$ cat config.mk
export PLATFORM = ihp-sg13g2
export DESIGN_NAME = parity_rx
export DESIGN_NICKNAME = d
export VERILOG_FILES = /design/src/rtl/parity_rx.sv
export SDC_FILE = /design/constraint.sdc
export NUM_CORES = 1
export LEC_CHECK = 0
export BUFFER_PORTS_ARGS = -buffer_cell sg13g2_buf_2
export CAP_MARGIN = 40
export CORE_MARGIN = 35
export CORE_UTILIZATION = 60
export CTS_BUF_LIST = sg13g2_buf_8
export DETAILED_ROUTE_END_ITERATION = 10
export PLACE_DENSITY = 0.88
export REMOVE_ABC_BUFFERS = 1
export SLEW_MARGIN = 0
export SYNTH_ARGS = -nofsm -noshare
export SYNTH_HDL_FRONTEND = slang
export SYNTH_SLANG_ARGS = --single-unit
$ cat constraint.sdc
create_clock -name clk -period 3.05 [get_ports clk]
set_input_delay 0.915 -clock clk [delete_from_list [all_inputs] [get_ports clk]]
set_output_delay 0.915 -clock clk [all_outputs]
set_load 0.03 [all_outputs]
$ cat src/rtl/parity_rx.sv
// rtl/parity_rx.sv - serial frame receiver with parity and stop-bit checking
module parity_rx #(
  parameter int CLKS_PER_BIT = 4,
  parameter int DATA_W       = 8,
  parameter int PARITY_ODD   = 0
) (
  input  logic              clk,
  input  logic              rst_n,
  input  logic              rx,
  output logic [DATA_W-1:0] data_out,
  output logic              valid,
  output logic              parity_err,
  output logic              frame_err,
  output logic              busy
);

  localparam int CW = (CLKS_PER_BIT > 2) ? $clog2(CLKS_PER_BIT) : 1;
  localparam int IW = (DATA_W > 1) ? $clog2(DATA_W) : 1;
  localparam logic [CW-1:0] CNT_HALF = CW'(CLKS_PER_BIT / 2 - 1);
  localparam logic [CW-1:0] CNT_FULL = CW'(CLKS_PER_BIT - 1);
  localparam logic [IW-1:0] IDX_LAST = IW'(DATA_W - 1);
  localparam logic          POL      = (PARITY_ODD != 0);

  typedef enum logic [2:0] {
    IDLE,
    START,
    DATA,
    PARITY,
    STOP,
    WAIT_IDLE
  } state_t;

  state_t            state_q, state_d;
  logic [CW-1:0]     cnt_q, cnt_d;
  logic [IW-1:0]     idx_q, idx_d;
  logic              rx_m, rx_s;
  logic [DATA_W-1:0] shreg;
  logic              acc;
  logic              mismatch;
  logic              bit_tick;
  logic              take_bit;
  logic              take_par;
  logic              frame_ok;
  logic              frame_bad;

  // Synchronizer resets to the idle line level so release never looks like a start bit
  always_ff @(posedge clk or negedge rst_n) begin
    if (!rst_n) begin
      rx_m <= 1'b1;
      rx_s <= 1'b1;
    end else begin
      rx_m <= rx;
      rx_s <= rx_m;
    end
  end

  always_ff @(posedge clk or negedge rst_n) begin
    if (!rst_n) begin
      state_q <= IDLE;
      cnt_q   <= '0;
      idx_q   <= '0;
    end else begin
      state_q <= state_d;
      cnt_q   <= cnt_d;
      idx_q   <= idx_d;
    end
  end

  assign bit_tick = (cnt_q == CNT_FULL);

  always_comb begin
    state_d   = state_q;
    cnt_d     = cnt_q;
    idx_d     = idx_q;
    take_bit  = 1'b0;
    take_par  = 1'b0;
    frame_ok  = 1'b0;
    frame_bad = 1'b0;
    case (state_q)
      IDLE: begin
        cnt_d = '0;
        idx_d = '0;
        if (!rx_s) state_d = START;
      end
      START: begin
        // Mid start bit: a high line here was only a glitch
        if (cnt_q == CNT_HALF) begin
          cnt_d   = '0;
          state_d = rx_s ? IDLE : DATA;
        end else begin
          cnt_d = cnt_q + 1'b1;
        end
      end
      DATA: begin
        if (bit_tick) begin
          cnt_d    = '0;
          take_bit = 1'b1;
          if (idx_q == IDX_LAST) begin
            idx_d   = '0;
            state_d = PARITY;
          end else begin
            idx_d = idx_q + 1'b1;
          end
        end else begin
          cnt_d = cnt_q + 1'b1;
        end
      end
      PARITY: begin
        if (bit_tick) begin
          cnt_d    = '0;
          take_par = 1'b1;
          state_d  = STOP;
        end else begin
          cnt_d = cnt_q + 1'b1;
        end
      end
      STOP: begin
        if (bit_tick) begin
          cnt_d = '0;
          if (rx_s) begin
            frame_ok = 1'b1;
            state_d  = IDLE;
          end else begin
            frame_bad = 1'b1;
            state_d   = WAIT_IDLE;
          end
        end else begin
          cnt_d = cnt_q + 1'b1;
        end
      end
      WAIT_IDLE: begin
        cnt_d = '0;
        if (rx_s) state_d = IDLE;
      end
      default: begin
        state_d = IDLE;
        cnt_d   = '0;
        idx_d   = '0;
      end
    endcase
  end

  always_ff @(posedge clk or negedge rst_n) begin
    if (!rst_n) begin
      shreg      <= '0;
      acc        <= 1'b0;
      mismatch   <= 1'b0;
      data_out   <= '0;
      valid      <= 1'b0;
      parity_err <= 1'b0;
      frame_err  <= 1'b0;
    end else begin
      if (state_q == IDLE) begin
        acc <= 1'b0;
      end else if (take_bit) begin
        shreg[idx_q] <= rx_s;
        acc          <= acc ^ rx_s;
      end
      if (take_par) mismatch <= rx_s ^ acc ^ POL;
      if (frame_ok) data_out <= shreg;
      valid      <= frame_ok;
      parity_err <= frame_ok & mismatch;
      frame_err  <= frame_bad;
    end
  end

  assign busy = (state_q != IDLE);

endmodule

==> flow_summary.toml <==
[logic_synthesis]
synth_sequential_area_ratio_pct = 57.8
syn_area_um2 = 2630
synth_cells = 130
ys.flop_type = "dfrbpq_1"
yosysTopAreaCell = "dfrbpq_1"
ys_ff_latch = 31
ys_top_cells_by_area = "dfrbpq_1 58%, mux2_1 16%, nor2_1 3.3%"
synth_top_area_share_pct = 57.8
ys_types = 27
yosysWarnings = 1
syn_area_per_cell_um2 = 20.2

[sta]
fanout_violations = 0
tns_ns = 0
hold_viol_final = 0
clock.fmax_mhz = 601
worst_pin_slew_ns = 0.317
clock_skew_ns = 0.00259
whs_ns = 0.191
period_share_pct = 54.5
relSlewSlack_pct = 87.4
finalCriticalPeriod_ns = 1.66
rsz0062_at_grt = "no"
final-setup-viol-count = 0
slew_violations = 0

[worst_setup_path]
path_buf_inv = 1
cpMaxStageDelayCell = "dfrbpq_1"
path_delay_family = "flip-flops"
regToRegStartpoint = "state_q[1]$_DFFE_PN0P_"
path_class = "reg -> out"
crit_path_end_kind = "output pin"
worstPathMaxFanout = 8
path_cells = "nor2_2 -> nand2_1 -> buf_2"
max_stage_delay_ns = 0.23
crit_required_ns = 2.13
crit_start = "state_q[0]$_DFFE_PN0P_"
worstSetupStartpointType = "flop"
cp_data_arrival_time_ns = 0.75

[power_and_ir_drop]
p_sw_w = 0.000246
switching_share_pct = 20.9
combPwrFrac_pct = 17.1
p_seq_share_pct = 55.5
intPower_w = 0.000930
pwr-share-clk_pct = 27.3
power.density_nw_per_um2 = 392
leakagePower_nw = 81.6
peakVddDrop_uv = 2250

[run_status]
status = "finished, final reports clean"

[global_route]
overflow = 0
antenna_found_initial = 0
grt_pass1_wl_um = 6340
grt_use_total_pct = 3.20
grt_pass1_vias = 970
grt_start_max_net_pins = 9

[detailed_routing]
first_pass_iters = 4
routed-wl-metal4_um = 70
wire_per_inst_um = 25.8
wl_metal2_um = 2290
drt_iter0_markers = 102
vias = 1015
dr_wl_metal3_um = 1780
routed_wl_um = 4130
ant_nets = 0
via_per_inst = 6.34
drc_errors = 0

[die]
initial_utilization_pct = 66.0
rows = 16
die_width_um = 136
dieArea_um2 = 18500
tapCellCount = 0
io_pins = 15
core_um2 = 3980
die_h_um = 136

[finish]
layout-drive-gt1-share_pct = 16.9
final_common_cell = "dfrbpq_1"
nets = 164
syn_to_final_growth_pct = 14.1
final_cell_mix = "31 x dfrbpq_1, 23 x mux2_1, 14 x buf_2"
antenna_cells = 0

[clocking]
cts_resized = 0
ctsHoldBuffers = 0
cts-buffers-inserted = 9
clock_sink_count = 31
htreeDepth = 3
clkSlewWorstSetupHoldPaths_ns = 0.02
clock_latency_ns = 0.16
clockBufferDepth = 2
cts_tree = "built"
post_cts.repair.setup_buffers = 0
cts-root-buf = "buf_8"

[flow_run]
max-cap-violations = 0

[worst_hold_path]
hold_class = "reg -> reg"
hold_start = "rx_m$_DFF_PN1_"

[place]
hpwl_um = 3240
port_buffers = 14
gp_congestion = 0.480
==> power by group through the flow <==
stage | sequential (W) | combinational, W | clock [W]
global placement | 0.000653 | 0.000193 | 0
floorplan | 0.000658 | 0.000137 | 0
finish | 0.000653 | 0.000201 | 0.000321
CTS | 0.000653 | 0.000202 | 0.000327
global route | 0.000656 | 0.000220 | 0.000341
detailed placement | 0.000656 | 0.000200 | 0
==> final cells by class <==
class | instances | area [µm²]
fillers | 159 | 982
clock buffers | 9 | 212
multi-input cells | 87 | 1010
repair buffers | 25 | 207
clock inverters | 1 | 5.44
inverters | 7 | 39.9
flip-flops and latches | 31 | 1520
==> cell families after synthesis <==
logic type	Yosys count	share of synthesized area, %
mux	23	15.9
compound gates	12	4.83
xor+xnor	2	1.11
simple gates	50	16.7
flops	31	57.8
buf+inv	12	3.59
==> state kept, by name, indices dropped and copies added (netlist names), 2 cells and up <==
name / count
data_out: 8
idx_q: 3
state_q: 3
cnt_q: 2
shreg: 8
==> worst reg2reg max path, delay by kind of cell (launching register included) <==
kind / cells / stage delay [ns]
buffers and inverters: 2 / 0.30
flip-flops: 1 / 0.23
AO/OA/AOI/OAI: 2 / 0.31
multiplexers: 1 / 0.23
AND/OR/NAND/NOR: 1 / 0.10
==> synth_stat cells, types with 3 or more instances <==
master,instances
nand2_1,11
mux2_1,23
nor2_1,12
and3_1,3
nor3_1,3
nor2b_1,7
a21oi_1,3
o21ai_1,4
dfrbpq_1,31
inv_1,6
nand3_1,5
==> per-layer routing <==
layer	vias to the layer above	GRT usage [%]	part of all wire, %
Metal3	19	4.79	43
Metal2	465	8.40	55
Metal4	0	0	1.7
Metal1	531	-	-
Metal5	-	0	0
==> path summary, 6_finish.rpt <==
check                      slack (ns)  cells after the start                       to
setup / recovery                 1.39                      3                     busy
hold / removal                   0.19                      0           rx_s$_DFF_PN1_
setup reg to reg                 1.76                      6   state_q[2]$_DFFE_PN0P_
hold reg to reg                  0.19                      0           rx_s$_DFF_PN1_
max in group asynchronous        1.60                      3  data_out[6]$_DFFE_PN0P_
min in group asynchronous        0.96                      1     idx_q[0]$_DFFE_PN0P_
==> metrics by stage <==
| stage | worst slack, ns | total power (W) | cell area (µm²) | util [%] | cells |
|---|---|---|---|---|---|
| 2_1_floorplan | 1.55 | 0.000795 | 2570 | - | 125 |
| 3_3_place_gp | 1.47 | 0.000846 | 2780 | 69.8 | 150 |
| 3_5_place_dp | 1.42 | 0.000856 | 2780 | 69.8 | 150 |
| 4_1_cts | 1.39 | 0.00118 | 3000 | 75.3 | 160 |
| 5_1_grt | 1.34 | 0.00122 | 3000 | 75.3 | 160 |
| 6_report | 1.39 | 0.00118 | 3000 | 75.3 | 160 |
Note: power is estimated with default switching activity, not from simulation.
